The PDK used here is IHP SG13G2 with a modified .lib file: the timing, capacitance and power values were changed, while the .lef, .gds and wire RC files are unchanged. All results below are for the modified .lib, and differ from what the original PDK gives.

<file path="config.mk">
export PLATFORM = ihp-sg13g2
export DESIGN_NAME = fetch_stage
export DESIGN_NICKNAME = d
export VERILOG_FILES = /design/src/rtl/fetch_stage.sv
export SDC_FILE = /design/constraint.sdc
export NUM_CORES = 1
export LEC_CHECK = 0
export BUFFER_PORTS_ARGS = -buffer_cell sg13g2_buf_4
export CAP_MARGIN = 20
export CORE_UTILIZATION = 50
export DETAILED_ROUTE_END_ITERATION = 10
export LIB_FILES = /design/modified/sg13g2_stdcell_typ_1p20V_25C.lib
export PLACE_DENSITY_LB_ADDON = 0.2
export SETUP_SLACK_MARGIN = 0.5
export SLEW_MARGIN = 20
export SYNTH_ARGS = -nofsm -noshare
export SYNTH_HDL_FRONTEND = slang
export SYNTH_SLANG_ARGS = --single-unit
</file>
<file path="constraint.sdc">
create_clock -name CLK -period 1.97 [get_ports CLK]
set_clock_uncertainty 0.05 [all_clocks]
set_input_delay 0.197 -clock CLK [delete_from_list [all_inputs] [get_ports CLK]]
set_output_delay 0.197 -clock CLK [all_outputs]
set_load 0.05 [all_outputs]
</file>
<file path="src/rtl/fetch_stage.sv">
// Instruction-fetch stage: owns the PC, requests instruction memory, holds a
//   fetched word while IF/ID stalls, and redirects on resolved branches/jumps.
// Latency: zero added; the fetched word passes combinationally to IF/ID on ihit.
// Backpressure: stall parks the fetched word in a hold buffer and drops iren
//   until IF/ID accepts it.
//
// Ports:
//   CLK, RST            clock and synchronous active-high reset
//   iren/iaddr          instruction-memory request; iaddr is the PC register
//   ihit/iload          memory response and its data
//   stall               IF/ID cannot accept this cycle
//   redirect/redirect_pc taken branch/jump target from downstream
//   halt                stop fetching until RST
//   out_valid/out_instr/out_pc/out_npc  payload for IF/ID
//   halted              fetch stopped by halt
//   misalign            sticky misaligned-redirect flag (FETCH_MISALIGN_EN only)
//
// Build option: define FETCH_MISALIGN_EN to force redirect targets to word
// alignment and report misaligned targets on misalign.

module fetch_stage #(
    parameter logic [31:0] PC_INIT = 32'h0000_0000,
    parameter int          PC_W    = 32,
    parameter int          INSTR_W = 32
) (
    input  logic               CLK,
    input  logic               RST,
    output logic               iren,
    output logic [PC_W-1:0]    iaddr,
    input  logic               ihit,
    input  logic [INSTR_W-1:0] iload,
    input  logic               stall,
    input  logic               redirect,
    input  logic [PC_W-1:0]    redirect_pc,
    input  logic               halt,
    output logic               out_valid,
    output logic [INSTR_W-1:0] out_instr,
    output logic [PC_W-1:0]    out_pc,
    output logic [PC_W-1:0]    out_npc,
    output logic               halted
`ifdef FETCH_MISALIGN_EN
    ,
    output logic               misalign
`endif
);

    typedef enum logic [1:0] {
        FETCH  = 2'd0,
        HOLD   = 2'd1,
        HALTED = 2'd2
    } state_t;

    state_t              state, state_nxt;
    logic [PC_W-1:0]     pc, pc_nxt;
    logic [INSTR_W-1:0]  hold_buf, hold_nxt;
    logic [PC_W-1:0]     pc_plus4;
    logic [PC_W-1:0]     redirect_tgt;

    assign pc_plus4 = pc + PC_W'(4);

`ifdef FETCH_MISALIGN_EN
    logic misalign_set;

    assign redirect_tgt = {redirect_pc[PC_W-1:2], 2'b00};
    // Only a redirect that actually takes effect can flag misalignment:
    // halt outranks redirect, and a halted stage ignores redirects.
    assign misalign_set = redirect && !halt && (state != HALTED)
                        && (redirect_pc[1:0] != 2'b00);

    always_ff @(posedge CLK) begin
        if (RST) begin
            misalign <= 1'b0;
        end else if (misalign_set) begin
            misalign <= 1'b1;
        end
    end
`else
    assign redirect_tgt = redirect_pc;
`endif

    always_ff @(posedge CLK) begin
        if (RST) begin
            state    <= FETCH;
            pc       <= PC_W'(PC_INIT);
            hold_buf <= '0;
        end else begin
            state    <= state_nxt;
            pc       <= pc_nxt;
            hold_buf <= hold_nxt;
        end
    end

    always_comb begin
        state_nxt = state;
        pc_nxt    = pc;
        hold_nxt  = hold_buf;
        iren      = 1'b0;
        out_valid = 1'b0;
        out_instr = '0;

        // Normal operation first; redirect, halt and reset then override in
        // increasing priority order.
        case (state)
            FETCH: begin
                iren = 1'b1;
                if (ihit) begin
                    out_valid = 1'b1;
                    out_instr = iload;
                    if (stall) begin
                        hold_nxt  = iload;
                        state_nxt = HOLD;
                    end else begin
                        pc_nxt = pc_plus4;
                    end
                end
            end
            HOLD: begin
                out_valid = 1'b1;
                out_instr = hold_buf;
                if (!stall) begin
                    pc_nxt    = pc_plus4;
                    state_nxt = FETCH;
                end
            end
            default: begin
                // HALTED: nothing issued, nothing emitted.
            end
        endcase

        // Any in-flight ihit or held word is wrong-path after a redirect.
        if (redirect && (state != HALTED)) begin
            pc_nxt    = redirect_tgt;
            state_nxt = FETCH;
            hold_nxt  = '0;
            out_valid = 1'b0;
            out_instr = '0;
        end

        if (halt) begin
            pc_nxt    = pc;
            hold_nxt  = hold_buf;
            state_nxt = HALTED;
            out_valid = 1'b0;
            out_instr = '0;
        end

        if (RST) begin
            iren      = 1'b0;
            out_valid = 1'b0;
            out_instr = '0;
        end
    end

    assign iaddr   = pc;
    assign out_pc  = pc;
    assign out_npc = pc_plus4;
    assign halted  = (state == HALTED);

endmodule

</file>
<file path="ihp-sg13g2_excerpts/config.mk">
# Some lines of ihp-sg13g2/config.mk
# The design's config.mk overrides what is set with ?=.
export DONT_USE_CELLS += \
sg13g2_lgcp_1 \
sg13g2_sighold \
sg13g2_slgcp_1 \
sg13g2_dfrbp_2
export CORE_MARGIN ?= 17.5
export PLACE_DENSITY ?= 0.65
export MIN_ROUTING_LAYER    ?= Metal2
export MAX_ROUTING_LAYER    ?= Metal5
</file>
<file path="ihp-sg13g2_excerpts/tech.lef">
# Some lines of ihp-sg13g2/lef/sg13g2_tech.lef
LAYER Metal2
  TYPE ROUTING ;
  DIRECTION VERTICAL ;
  PITCH 0.48 ;
  WIDTH 0.20 ;
END Metal2
LAYER Metal3
  TYPE ROUTING ;
  DIRECTION HORIZONTAL ;
  PITCH 0.42 ;
  WIDTH 0.20 ;
END Metal3
LAYER Metal4
  TYPE ROUTING ;
  DIRECTION VERTICAL ;
  PITCH 0.48 ;
  WIDTH 0.20 ;
END Metal4
LAYER Metal5
  TYPE ROUTING ;
  DIRECTION HORIZONTAL ;
  PITCH 0.42 ;
  WIDTH 0.20 ;
END Metal5
# Some lines of ihp-sg13g2/lef/sg13g2_stdcell.lef
SITE CoreSite
  CLASS CORE ;
  SIZE 0.48 BY 3.78 ;
END CoreSite
</file>
<file path="ihp-sg13g2_excerpts/setRC.tcl">
# Some lines of ihp-sg13g2/setRC.tcl
# Resistance in kohm and capacitance in pF, per um of wire. Final timing uses extracted values instead.
set_layer_rc -layer Metal2 -resistance 2.53519E-03 -capacitance 1.69121E-04
set_layer_rc -layer Metal3 -resistance 1.54329E-03 -capacitance 1.82832E-04
set_layer_rc -layer Metal4 -resistance 6.31424E-04 -capacitance 1.66454E-04
set_layer_rc -layer Metal5 -resistance 6.84051E-04 -capacitance 8.57431E-05
set_wire_rc -signal -resistance 2.07259E-03 -capacitance 1.73072E-04
set_wire_rc -clock -resistance 2.48603E-03 -capacitance 1.44812E-04
</file>
<file path="ihp-sg13g2_excerpts/modified/cells.lib">
/* modified .lib (not the original values) */
/* An excerpt, not the whole library; the values are the modified ones that the flow read. It holds,
   for a selection of cell families, the type with the most total area after synthesis of run 1. It
   also covers part of the worst setup path after layout of run 1. Delay tables are given for some
   arcs of that path, cut to the rows and columns near its slews and loads. The other tables are
   samples, cut to their first index points. Other cells, attributes and tables are omitted. */
/* /design/modified/sg13g2_stdcell_typ_1p20V_25C.lib (modified) */
library (sg13g2_stdcell_typ_1p20V_25C) {
  delay_model : table_lookup;
  capacitive_load_unit (1,pf);
  leakage_power_unit : "1pW";
  time_unit : "1ns";
  voltage_unit : "1V";
  nom_voltage : 1.2;
  power_lut_template (POWER_7x7ds1) {
    variable_1 : input_transition_time;
    variable_2 : total_output_net_capacitance;
  }
  lu_table_template (TIMING_DELAY_7x7ds1) {
    variable_1 : input_net_transition;
    variable_2 : total_output_net_capacitance;
  }
  power_lut_template (passive_POWER_7x1ds1) {
    variable_1 : input_transition_time;
  }
  cell (sg13g2_a22oi_1) {
    area : 10.8486;
    cell_leakage_power : 162.472;
    pin (Y) {
      direction : "output";
      function : "!((A1*A2)+(B1*B2))";
      timing () {
        related_pin : "A1";
        timing_sense : negative_unate;
        timing_type : combinational;
        cell_rise (TIMING_DELAY_7x7ds1) {
          index_1 ("0.0186, 0.0966");
          index_2 ("0.001, 0.0234");
          values ( \
            "0.0584013, 0.200394", \
            "0.0885902, 0.236364" \
          );
        }
      }
      internal_power () {
        related_pin : "B2";
        rise_power (POWER_7x7ds1) {
          index_1 ("0.0186, 0.0966, 0.174");
          index_2 ("0.001, 0.0234, 0.039");
          values ( \
            "0.00304233, 0.00332961, 0.00331574", \
            "0.002731, 0.00306377, 0.0031348", \
            "0.00279261, 0.00304095, 0.00303091" \
          );
        }
      }
    }
    pin (A1) {
      direction : "input";
      capacitance : 0.002576;
    }
    pin (A2) {
      direction : "input";
      capacitance : 0.00256942;
    }
    pin (B1) {
      direction : "input";
      capacitance : 0.00252143;
    }
    pin (B2) {
      direction : "input";
      capacitance : 0.00250277;
    }
  }
  cell (sg13g2_and2_1) {
    area : 9.072;
    cell_leakage_power : 126.601;
    pin (X) {
      direction : "output";
      function : "(A*B)";
      timing () {
        related_pin : "A";
        timing_sense : positive_unate;
        timing_type : combinational;
        cell_rise (TIMING_DELAY_7x7ds1) {
          index_1 ("0.0186, 0.0966");
          index_2 ("0.001, 0.0234, 0.039");
          values ( \
            "0.0808829, 0.1648, 0.218118", \
            "0.120154, 0.205259, 0.258484" \
          );
        }
      }
    }
    pin (A) {
      direction : "input";
      capacitance : 0.00274596;
    }
    pin (B) {
      direction : "input";
      capacitance : 0.00273901;
    }
  }
  cell (sg13g2_buf_1) {
    area : 7.2576;
    cell_leakage_power : 92.6663;
    pin (X) {
      direction : "output";
      function : "A";
      timing () {
        related_pin : "A";
        timing_sense : positive_unate;
        timing_type : combinational;
        cell_rise (TIMING_DELAY_7x7ds1) {
          index_1 ("0.0186, 0.0966, 0.174, 0.3294");
          index_2 ("0.001, 0.0234");
          values ( \
            "0.053677, 0.12454", \
            "0.0896122, 0.161166", \
            "0.112091, 0.184441", \
            "0.143541, 0.21892" \
          );
        }
      }
    }
    pin (A) {
      direction : "input";
      capacitance : 0.00226339;
    }
  }
  cell (sg13g2_dfrbpq_1) {
    area : 48.9888;
    cell_leakage_power : 775.984;
    pin (Q) {
      direction : "output";
      function : "IQ";
    }
    pin (CLK) {
      direction : "input";
      capacitance : 0.00321283;
      internal_power () {
        rise_power (passive_POWER_7x1ds1) {
          index_1 ("0.0186, 0.0966");
          values ( \
            "0.00905838, 0.00874161" \
          );
        }
      }
    }
    pin (D) {
      direction : "input";
      capacitance : 0.00164676;
    }
    pin (RESET_B) {
      direction : "input";
      capacitance : 0.00590053;
    }
    ff (IQ,IQN) {
      clear : "RESET_B'";
      clocked_on : "CLK";
      next_state : "D";
    }
  }
  cell (sg13g2_dfrbpq_2) {
    area : 50.8032;
    pin (Q) {
      direction : "output";
      function : "IQ";
      timing () {
        related_pin : "CLK";
        timing_sense : non_unate;
        timing_type : rising_edge;
        cell_rise (TIMING_DELAY_7x7ds1) {
          index_1 ("0.0186, 0.0966, 0.174");
          index_2 ("0.001, 0.0468, 0.078");
          values ( \
            "0.19595, 0.279917, 0.330881", \
            "0.239883, 0.323838, 0.374764", \
            "0.269937, 0.353874, 0.404751" \
          );
        }
      }
    }
    pin (CLK) {
      direction : "input";
      capacitance : 0.00322371;
    }
    pin (D) {
      direction : "input";
      capacitance : 0.001651;
    }
    pin (RESET_B) {
      direction : "input";
      capacitance : 0.00595164;
    }
    ff (IQ,IQN) {
      clear : "RESET_B'";
      clocked_on : "CLK";
      next_state : "D";
    }
  }
  cell (sg13g2_inv_1) {
    area : 5.4432;
    cell_leakage_power : 100.175;
    pin (Y) {
      direction : "output";
      function : "!(A)";
      timing () {
        related_pin : "A";
        timing_sense : negative_unate;
        timing_type : combinational;
        cell_rise (TIMING_DELAY_7x7ds1) {
          index_1 ("0.0186, 0.0966, 0.174");
          index_2 ("0.001, 0.0234");
          values ( \
            "0.0248833, 0.102725", \
            "0.0481984, 0.154129", \
            "0.0598458, 0.194846" \
          );
        }
      }
    }
    pin (A) {
      direction : "input";
      capacitance : 0.00220794;
    }
  }
  cell (sg13g2_mux2_1) {
    area : 18.144;
    cell_leakage_power : 310.387;
    pin (X) {
      direction : "output";
      function : "(!S*A0)+(S*A1)";
      timing () {
        related_pin : "A0";
        timing_sense : positive_unate;
        timing_type : combinational;
        cell_rise (TIMING_DELAY_7x7ds1) {
          index_1 ("0.0186, 0.0966, 0.174");
          index_2 ("0.001, 0.0234");
          values ( \
            "0.0909821, 0.172309", \
            "0.13188, 0.213591", \
            "0.159711, 0.24245" \
          );
        }
      }
    }
    pin (A0) {
      direction : "input";
      capacitance : 0.00241908;
    }
    pin (A1) {
      direction : "input";
      capacitance : 0.00250961;
    }
    pin (S) {
      direction : "input";
      capacitance : 0.00439377;
    }
  }
  cell (sg13g2_nand4_1) {
    area : 10.8864;
    cell_leakage_power : 78.7517;
    pin (Y) {
      direction : "output";
      function : "!(A*B*C*D)";
      timing () {
        related_pin : "D";
        timing_sense : negative_unate;
        timing_type : combinational;
        cell_fall (TIMING_DELAY_7x7ds1) {
          index_1 ("0.0186, 0.0966");
          index_2 ("0.001, 0.0234");
          values ( \
            "0.0837859, 0.263499", \
            "0.109882, 0.292885" \
          );
        }
      }
    }
    pin (A) {
      direction : "input";
      capacitance : 0.0024978;
    }
    pin (B) {
      direction : "input";
      capacitance : 0.002619;
    }
    pin (C) {
      direction : "input";
      capacitance : 0.00263529;
    }
    pin (D) {
      direction : "input";
      capacitance : 0.00260943;
    }
  }
  cell (sg13g2_nor2_1) {
    area : 7.2576;
    cell_leakage_power : 139.311;
    pin (Y) {
      direction : "output";
      function : "!(A+B)";
      internal_power () {
        related_pin : "B";
        rise_power (POWER_7x7ds1) {
          index_1 ("0.0186, 0.0966");
          index_2 ("0.001, 0.0234");
          values ( \
            "0.00257644, 0.00305833", \
            "0.00248022, 0.00276618" \
          );
        }
      }
    }
    pin (A) {
      direction : "input";
      capacitance : 0.0031319;
    }
    pin (B) {
      direction : "input";
      capacitance : 0.00300663;
    }
  }
  cell (sg13g2_nor3_2) {
    area : 16.3296;
    pin (Y) {
      direction : "output";
      function : "!(A+B+C)";
      timing () {
        related_pin : "B";
        timing_sense : negative_unate;
        timing_type : combinational;
        cell_rise (TIMING_DELAY_7x7ds1) {
          index_1 ("0.0186, 0.0966");
          index_2 ("0.001, 0.0468");
          values ( \
            "0.0472292, 0.196658", \
            "0.0651478, 0.217896" \
          );
        }
      }
    }
    pin (A) {
      direction : "input";
      capacitance : 0.00593248;
    }
    pin (B) {
      direction : "input";
      capacitance : 0.00592435;
    }
    pin (C) {
      direction : "input";
      capacitance : 0.00573901;
    }
  }
  cell (sg13g2_o21ai_1) {
    area : 9.072;
    cell_leakage_power : 148.169;
    pin (Y) {
      direction : "output";
      function : "!((A1+A2)*B1)";
      timing () {
        related_pin : "A1";
        timing_sense : negative_unate;
        timing_type : combinational;
        cell_rise (TIMING_DELAY_7x7ds1) {
          index_1 ("0.0186, 0.0966");
          index_2 ("0.001, 0.0234, 0.039");
          values ( \
            "0.05481, 0.183374, 0.271407", \
            "0.0781856, 0.209946, 0.298211" \
          );
        }
      }
    }
    pin (A1) {
      direction : "input";
      capacitance : 0.00313554;
    }
    pin (A2) {
      direction : "input";
      capacitance : 0.00310676;
    }
    pin (B1) {
      direction : "input";
      capacitance : 0.00298496;
    }
  }
  cell (sg13g2_or2_1) {
    area : 9.072;
    cell_leakage_power : 103.406;
    pin (X) {
      direction : "output";
      function : "(A+B)";
      timing () {
        related_pin : "A";
        timing_sense : positive_unate;
        timing_type : combinational;
        cell_rise (TIMING_DELAY_7x7ds1) {
          index_1 ("0.0186, 0.0966, 0.174");
          index_2 ("0.001, 0.0234");
          values ( \
            "0.0665127, 0.144362", \
            "0.110366, 0.188833", \
            "0.138646, 0.21814" \
          );
        }
      }
    }
    pin (A) {
      direction : "input";
      capacitance : 0.00251812;
    }
    pin (B) {
      direction : "input";
      capacitance : 0.00234306;
    }
  }
  cell (sg13g2_tiehi) {
    area : 7.2576;
    cell_leakage_power : 54.0015;
    pin (L_HI) {
      direction : "output";
      function : "1";
    }
  }
  cell (sg13g2_xnor2_1) {
    area : 14.5152;
    cell_leakage_power : 260.988;
    pin (Y) {
      direction : "output";
      function : "!(A^B)";
      timing () {
        related_pin : "B";
        timing_sense : non_unate;
        timing_type : combinational;
        cell_rise (TIMING_DELAY_7x7ds1) {
          index_1 ("0.0186, 0.0966");
          index_2 ("0.001, 0.0234");
          values ( \
            "0.0320552, 0.122543", \
            "0.0512986, 0.147032" \
          );
        }
      }
    }
    pin (A) {
      direction : "input";
      capacitance : 0.00652128;
    }
    pin (B) {
      direction : "input";
      capacitance : 0.00590244;
    }
  }
}
</file>
(results with the modified .lib)
# Yosys cells after proc, flatten, opt, wreduce, memory -nomap -nowiden
# Cells that the tools add are included.
# op_classes
n_addsub	1
n_reduce_logical	13
mux	26
bitwise_logic	1
n_eq_ne	10
# op_table
cell	count
$mux 32	11
$pmux 32 s2	2
$add 32x3->32 const B	1
$ne 4x4->1 const B	3
$reduce_and 4->1	3
$mux 2	5
$ne 2x2->1 const B	4
$reduce_bool 2->1	4
$mux 1	6
$pmux 2 s2	1
$reduce_bool 4->1	1
$ne 3x3->1 const B	1
$reduce_and 3->1	1
$reduce_bool 3->1	1
$reduce_or 3->1	1
$eq 2x1->1 const B	1
$eq 2x2->1 const B	1
$logic_not 2->1	1
$pmux 1 s2	1
$logic_and 1x1->1	1
$not 1->1	1
# word_totals
register_bits	66
inputBits	70

# Longest topological paths before layout
# Gate-level depths: netlist of run 1.
# depth
ltp_word	5
mapped_depth	10
ltp_nobuf	6

# Worst setup path before layout of run 1
# No wires, ideal clock.
# synth_path
path_type	reg2out
startpoint	register pc[11] (netlist: iaddr[11])
endpoint	output port out_npc[29]
t_arrival_ns	1.592
stages_incl_launch_ff	8
setup_slack_ns	0.131
path_cell_list	dfrbpq_1 -> buf_16 -> and4_1 -> buf_2 -> nand4_1 -> nor4_1 -> nand2_1 -> xnor2_1
# synth_via
elab_chain_cells	1
# synth_rtl
item	line	rtl
start: declaration	54	logic [PC_W-1:0] pc, pc_nxt;
start signal: assignment	84	pc <= PC_W'(PC_INIT);
start signal: assignment	88	pc <= pc_nxt;
$add 32x3->32	59	assign pc_plus4 = pc + PC_W'(4);
end: declaration	39	output logic [PC_W-1:0] out_npc,
# No other way between the ends.

# Worst setup path in the final report of run 1
# layout_path
startpoint	register pc[2] (netlist: iaddr[2])
endpoint	output port out_npc[10]
# Same word-level chain as after synthesis.

# Use of the excerpt's cells after synthesis of run 1
# synth_cells_by_type
cell	count	area_um2
dfrbpq_1	66	3233.3
a22oi_1	73	791.9
nor2_1	83	602.4
buf_1	75	544.3
xnor2_1	24	348.4
nand4_1	28	304.8
o21ai_1	33	299.4
and2_1	13	117.9
inv_1	11	59.9
mux2_1	3	54.4
or2_1	4	36.3
nor3_2	2	32.7
tiehi	1	7.3
types not in the excerpt (22)	205	2219.0
all cells	621	8651.9

# Slew, load and delay along the final worst setup path of run 1
# Loads are pin plus wire capacitance. Wire resistance can move a delay away from a plain table lookup.
# layout_launch
path_type	reg2out
launch_clock_arrival_ns	0.3705
# layout_path_arcs
cell	pins	edges	wire_delay_in_ns	in_slew_ns	load_cap_pF	cell_delay_ns
dfrbpq_2	CLK->Q	rise->rise	0.0000	0.0387	0.0288	0.2577
nand4_1	D->Y	rise->fall	0.0006	0.0813	0.0090	0.1701
buf_4	A->X	fall->fall	0.0002	0.1364	0.0397	0.1510
nor3_2	B->Y	fall->rise	0.0008	0.0505	0.0368	0.1721
buf_1	A->X	rise->rise	0.0004	0.1948	0.0098	0.1448
buf_1	A->X	rise->rise	0.0002	0.0572	0.0092	0.0974
buf_2	A->X	rise->rise	0.0002	0.0506	0.0123	0.0959
nand2_2	B->Y	rise->fall	0.0001	0.0397	0.0104	0.0616
xnor2_1	B->Y	fall->rise	0.0001	0.0498	0.0174	0.1073
buf_8	A->X	rise->rise	0.0004	0.1183	0.0532	0.1308
# layout_path_end
t_arrival_ns	1.7630
required_time_ns	1.7230
setup_slack_ns	-0.0400

(results with the modified .lib)
==> flow_metrics.tcl, run 1 <==
set metrics [dict create \
    cts.path.max_buffers 2 \
    grt.overflow.total 0 \
    pwr_density_cell_nw_per_um2 280 \
    critical_path_class "reg -> out" \
    synthesis.area_um2 8650 \
    period_share_pct 102 \
    core_area_um2 16800 \
    start_kind "flop" \
    clock_latency_ns 0.38 \
    dpl_cell_area_um2 11600 \
    drv_fanout 1 \
    max_cap_viol_count 0 \
    synth_cell_types 35 \
    cts_made_buffers 17 \
    ys_seq_area_share_pct 37.4 \
    cp.arrival_ns 1.76 \
    hold_slack_ns 0.0299 \
    clock_sinks 66 \
    ys_seq_elements 66 \
    hold_viol_final 0 \
    crit_path_frequent_cell "buf_1" \
    grt_max_degree 17 \
    place_congestion 0.560 \
    drtIter0Drc 908 \
    yosys.area.top_type "dfrbpq_1" \
    antenna_cells 0 \
    vias_per_cell 6.98 \
    synthFlopType "dfrbpq_1" \
    yosys_warnings 1 \
    routedWlPerCell_um 36.4 \
    die_y_um 167 \
    startpoint "iaddr[2]$_SDFFE_PP0P_" \
    status "finished with violations" \
    slew_headroom_pct 86.6 \
    grtUsagemetal2_pct 38.7 \
    timing.rr.end "iaddr[21]$_SDFFE_PP0P_" \
    worstPathRequired_ns 1.72 \
    cts_root_buf "buf_4" \
    floorplan.initialDensity_pct 51.4 \
    critPathTopFamily "buffers and inverters" \
    num-fill-cells 365 \
    dp_hpwl_mm 19.2 \
    rsz0062_at_grt "yes" \
    first_pass_iters 5 \
    tightest_slew_ns 0.335 \
    ioPinCount 201 \
    grt_pass1_vias 6158 \
    endpoint_kind "output pin" \
    grt_use_metal4_pct 1.59 \
    cts.htree.levels 4 \
    dp_cells 851 \
    cp_slowest_cell "dfrbpq_2" \
    nets 1129 \
    grt_use_metal3_pct 19.5 \
    synth.top_cell.area_share_pct 37.4 \
    cts_tree "done" \
    drv_slew 0 \
    nWellTaps 0 \
    worst-path-buf-inv 5 \
    grt_usage_pct 14.3 \
    slowest_delay_ns 0.26 \
    syn_to_final_growth_pct 80.2 \
    path_clk_slew_ns 0.04 \
    crit_path_cell_trace "nand4_1 > buf_4 > nor3_2 > buf_1 > buf_1 > buf_2 > nand2_2 > xnor2_1 > buf_8" \
    cp_num_cells 9 \
    dieArea_um2 27700 \
    postLayoutCellArea_um2 15600 \
    io_buffers 200 \
    ant_nets 0 \
    rows 34 \
    layout-drive-gt1-share_pct 39.6 \
    antenna_found_initial 0 \
    hold_class "in -> reg" \
    period_minus_slack_ns 2.01 \
    p_leak_uw 0.302 \
    r2r-start "iaddr[10]$_SDFFE_PP0P_" \
    max_clock_freq_mhz 498 \
    grt_pass1_wl_mm 45.6 \
    violations "max-fanout violations, negative setup slack" \
    finalSetupViolations 2 \
    vdd_drop_max_mv 4.16 \
    synth.avg_cell_area_um2 13.9 \
    pre_cts_ws_ns 0.237 \
    grt_busiest_layer "Metal2" \
    rr_worst_depth 12 \
    worstPathMaxFanout 5 \
    num_vias 7477 \
    setup_ws_ns -0.0400 \
    synth_cells 621 \
    drc 0 \
    totalWireLength_mm 39.0 \
    cp-endpoint "out_npc[10]" \
    die_w_um 167 \
    instances_no_fill 1071 \
    ys_top_cells_by_area "dfrbpq_1 37%, a22oi_1 9.2%, nor2_1 7.0%" \
    finalCoreUtilization_pct 92.6 \
    reg2reg_slack_ns 0.02 \
]
[per-layer routing]
layer	share of wire [%]	routed length (µm)
Metal2	46	17900
Metal3	37	14400
Metal4	17	6560
Metal5	0.35	137
[logic make-up (layout without fill, tap and decap cells)]
family,after synthesis,count (layout),share of synthesized area [%]
AND/OR/NAND/NOR,242,242,25.0
AO/OA/AOI/OAI,162,162,19.4
buffers and inverters,118,503,12.6
flip-flops,66,66,37.4
XOR/XNOR,29,29,4.87
multiplexers,3,3,0.629
other,1,66,0.0839
[registers in the layout, summed over array words and instances, names as in the netlist]
| signal | count |
|---|---|
| iaddr | 32 |
| hold_buf | 32 |
| state | 2 |
[metrics by stage]
step,TNS (ns),total power [µW]
3_3_place_gp,0,2290
4_1_cts,0,4120
6_report,-0.0410,4370
2_1_floorplan,0,2010
3_5_place_dp,0,2300
5_1_grt,-0.932,4450
[cell usage after synthesis (4+ instances only)]
cell and count:
xor2_1 5, buf_1 75, nor2b_1 9, a21o_1 13, nand2b_1 9, buf_4 9, buf_2 13, or2_1 4
a221oi_1 6, and4_1 4, a22oi_1 73, o21ai_1 33, nor2_1 83, and2_1 13, inv_1 11, nor4_1 9
dfrbpq_1 66, nor3_1 12, nand4_1 28, a21oi_1 37, nand3_1 22, buf_8 8, nand2_1 34, xnor2_1 24
[how the worst min path moves through the flow]
| stage | from | endpoint | cells after the start | slack, ns |
|---|---|---|---|---|
| final | halt | state[1]$_SDFFE_PP0P_ | 3 | 0.03 |
| after global routing | halt | state[1]$_SDFFE_PP0P_ | 3 | 0.01 |
| after CTS | redirect_pc[16] | iaddr[16]$_SDFFE_PP0P_ | 3 | 0.0006 |
| after detailed placement | hold_buf[26]$_SDFFE_PP0P_ | hold_buf[26]$_SDFFE_PP0P_ | 2 | 0.28 |
| after global placement | hold_buf[19]$_SDFFE_PP0P_ | hold_buf[19]$_SDFFE_PP0P_ | 2 | 0.27 |
| after floorplan | hold_buf[0]$_SDFFE_PP0P_ | hold_buf[0]$_SDFFE_PP0P_ | 2 | 0.26 |
[final cells by class]
| class | count | area (µm²) | area share [%] |
|---|---|---|---|
| Timing Repair Buffer | 460 | 6540 | 41.9 |
| Multi-Input combinational cell | 436 | 4630 | 29.7 |
| Sequential cell | 66 | 3280 | 21.0 |
| Clock buffer | 31 | 595 | 3.82 |
| Tie cell | 66 | 479 | 3.07 |
| Inverter | 12 | 72.6 | 0.465 |
[tightest hold or removal path, delay by kind of cell]
kind	cells	cell delay (ns)
and+or+nand+nor	1	0.03
buffers and inverters	1	0.09
AOI/OAI and AO/OA	1	0.09
[placed cells by master, fill, tap and decap left out, types with 4 or more instances in the layout]
master,count
nor3_2,4
nand2_2,13
o21ai_1,33
buf_1,134
nor2_2,35
nor3_1,10
nor2_1,48
buf_8,108
xor2_1,5
a221oi_1,6
nand4_1,28
nor4_2,9
buf_4,166
a21oi_2,8
inv_1,10
tiehi,66
dfrbpq_1,40
buf_2,41
or2_1,4
buf_16,5
and2_1,11
a22oi_1,73
nand3_1,22
dlygate4sd3_1,37
nand2_1,22
nand2b_1,9
nor2b_1,8
a21o_1,11
a21oi_1,29
xnor2_1,24
dfrbpq_2,26
[timing repair]
item / CTS / global route
gates resized for setup: 159 / 108
pin swaps: 67 / 97
endpoints found under the setup margin: 119 / 120
hold endpoints to repair: 33 / 4
setup buffers: 93 / 59
hold buffers: 33 / 4
[where the power goes]
part | switching [µW] | internal (µW)
logic | 527 | 559
clock network | 531 | 1170
registers | 40.4 | 1540
Power figures use the tool's default switching activity.
==> inputs of run 2 (changes only) <==
--- a/config.mk
+++ b/config.mk
@@ -8,9 +8,11 @@
 export BUFFER_PORTS_ARGS = -buffer_cell sg13g2_buf_4
 export CAP_MARGIN = 20
 export CORE_UTILIZATION = 50
+export CTS_CLUSTER_SIZE = 4
 export DETAILED_ROUTE_END_ITERATION = 10
 export LIB_FILES = /design/modified/sg13g2_stdcell_typ_1p20V_25C.lib
 export PLACE_DENSITY_LB_ADDON = 0.2
+export RECOVER_POWER = 100
 export SETUP_SLACK_MARGIN = 0.5
 export SLEW_MARGIN = 20
 export SYNTH_ARGS = -nofsm -noshare
(results with the modified .lib)
==> run 2 against run 1 <==
  * The run still ends with max-fanout violations, negative setup slack unresolved
  * Critical path type unchanged
  * Count of clock-buffer cells in the layout did not move
  * Maximum frequency is 0.93% higher
  * Die area unchanged
  * Core utilization fell by 5.9 points
  * Largest cell class unchanged
  * First-iteration DRC count shrank 1.8%
  * Sequential share of layout area grew 1.4 points
  * Setup slack improved by 0.019 ns
  * Highest routed layer unchanged
==> flow_metrics.tcl, run 2 (synthesis gave the netlist of run 1 again) <==
set metrics [dict create \
    rows 34 \
    dieArea_um2 27700 \
    max_clock_freq_mhz 502 \
    postLayoutCellArea_um2 14600 \
    highest_layer "Metal5" \
    status "finished with violations" \
    dpl_cell_area_um2 11600 \
    rr_worst_depth 12 \
    grt_usage_pct 14.3 \
    layout_common_cells "226 x buf_1, 94 x buf_4, 89 x buf_8" \
    startpoint "iaddr[2]$_SDFFE_PP0P_" \
    syn_to_final_growth_pct 68.7 \
    drv_slew 0 \
    floorplan.initialDensity_pct 51.4 \
    dp_hpwl_mm 19.2 \
    drt-metal2-wl_mm 17.6 \
    routedWlPerCell_um 36.3 \
    layout-drive-gt1-share_pct 28.9 \
    clock_latency_ns 0.37 \
    cts_tree "done" \
    reg2reg_slack_ns 0 \
    path_clk_slew_ns 0.04 \
    tightest_slew_ns 0.408 \
    ioPinCount 201 \
    finalCoreUtilization_pct 86.7 \
    io_buffers 200 \
    drtIter0Drc 892 \
    worstPathRequired_ns 1.72 \
    r2r-start "iaddr[10]$_SDFFE_PP0P_" \
    drv_fanout 1 \
    pre_cts_ws_ns 0.237 \
    cts_root_buf "buf_4" \
    nets 1129 \
    start_kind "flop" \
    pwr_density_cell_nw_per_um2 290 \
    final_common_cell "buf_1" \
    period_share_pct 101 \
    worstPathMaxFanout 5 \
    nWellTaps 0 \
    first_pass_iters 5 \
    hold_viol_final 0 \
    grt_pass1_wl_mm 45.6 \
    die_y_um 167 \
    cts.path.max_buffers 2 \
    grt_pass1_vias 6158 \
    instances_no_fill 1071 \
    hold_class "in -> reg" \
    max_cap_viol_count 0 \
    rsz0062_at_grt "yes" \
    cp.arrival_ns 1.74 \
    violations "max-fanout violations, negative setup slack" \
    die_w_um 167 \
    hold_slack_ns 0.0292 \
    num_vias 7531 \
    wl_metal4_mm 6.78 \
    dp_cells 851 \
    critical_path_class "reg -> out" \
    ant_nets 0 \
    antenna_found_initial 0 \
    setup_ws_ns -0.0215 \
    cts_made_buffers 17 \
    clock_sinks 66 \
    vdd_drop_max_mv 4.53 \
    drc 0 \
    wl_metal3_mm 14.3 \
    endpoint_kind "output pin" \
    grt_max_degree 17 \
    totalWireLength_mm 38.9 \
    finalSetupViolations 1 \
    cp-endpoint "out_npc[10]" \
    vias_per_cell 7.03 \
    num-fill-cells 499 \
    timing.rr.end "iaddr[21]$_SDFFE_PP0P_" \
    period_minus_slack_ns 1.99 \
    place_congestion 0.560 \
    p_leak_uw 0.320 \
    core_area_um2 16800 \
    antenna_cells 0 \
    grt.overflow.total 0 \
    slew_headroom_pct 83.7 \
    cts.htree.levels 4 \
]
## run 2: cell types whose count changed in the layout (fill, tap and decap cells not counted), moves of 2 or more
| cell | delta |
|---|---|
| a21oi_1 | +2 |
| a21oi_2 | -2 |
| buf_1 | +92 |
| buf_16 | -2 |
| buf_4 | -72 |
| buf_8 | -19 |
| nand2_1 | +2 |
| nand2_2 | -2 |
| nor2_1 | +15 |
| nor2_2 | -15 |
## run 2: area by class of cell
class                   instances  area [µm²]  share of cell area (%)
repair buffers                460        5630                    38.6
multi-input cells             436        4550                    31.1
flip-flops and latches         66        3280                    22.5
clock buffers                  31         595                    4.08
tie cells                      66         479                    3.28
inverters                      12        67.1                   0.460
## run 2: routing by layer
metal,vias up,global-route usage (%)
Metal1,3033,-
Metal2,3547,38.7
Metal3,905,19.5
Metal4,46,1.59
Metal5,-,0
## run 2: how the worst min path moves through the flow
stage                                    from                   endpoint  cells past startpoint
CTS                           redirect_pc[16]     iaddr[16]$_SDFFE_PP0P_                      3
global placement    hold_buf[19]$_SDFFE_PP0P_  hold_buf[19]$_SDFFE_PP0P_                      2
floorplan            hold_buf[0]$_SDFFE_PP0P_   hold_buf[0]$_SDFFE_PP0P_                      2
detailed placement  hold_buf[26]$_SDFFE_PP0P_  hold_buf[26]$_SDFFE_PP0P_                      2
finish                                   halt      state[1]$_SDFFE_PP0P_                      3
global route                             halt      state[1]$_SDFFE_PP0P_                      3
## run 2: repair_timing
| action | CTS | global route |
|---|---|---|
| setup buffers | 93 | 59 |
| pin swaps | 67 | 97 |
| endpoints found under the hold margin | 33 | 4 |
| resized for setup | 159 | 108 |
| hold buffers | 33 | 4 |
| cloned | 0 | 0 |
| setup endpoints to repair | 119 | 120 |
## run 2: worst max-delay path: stages, from the launching register on
cell and delay, ns:
dfrbpq_2 0.25, nand4_1 0.16, buf_4 0.15, nor3_2 0.17, buf_1 0.14, buf_1 0.09, buf_2 0.09, nand2_2 0.06
xnor2_1 0.11, buf_8 0.13
## run 2: per-stage QoR
step / power, µW / setup TNS, ns
global placement: 2290 / 0
detailed placement: 2300 / 0
CTS: 4120 / 0
floorplan: 2010 / 0
global route: 4330 / -0.940
finish: 4240 / -0.0215
## run 2: report_power, final
part / switching [µW] / internal [µW]
sequential: 38.6 / 1540
combinational: 514 / 452
clock: 524 / 1170
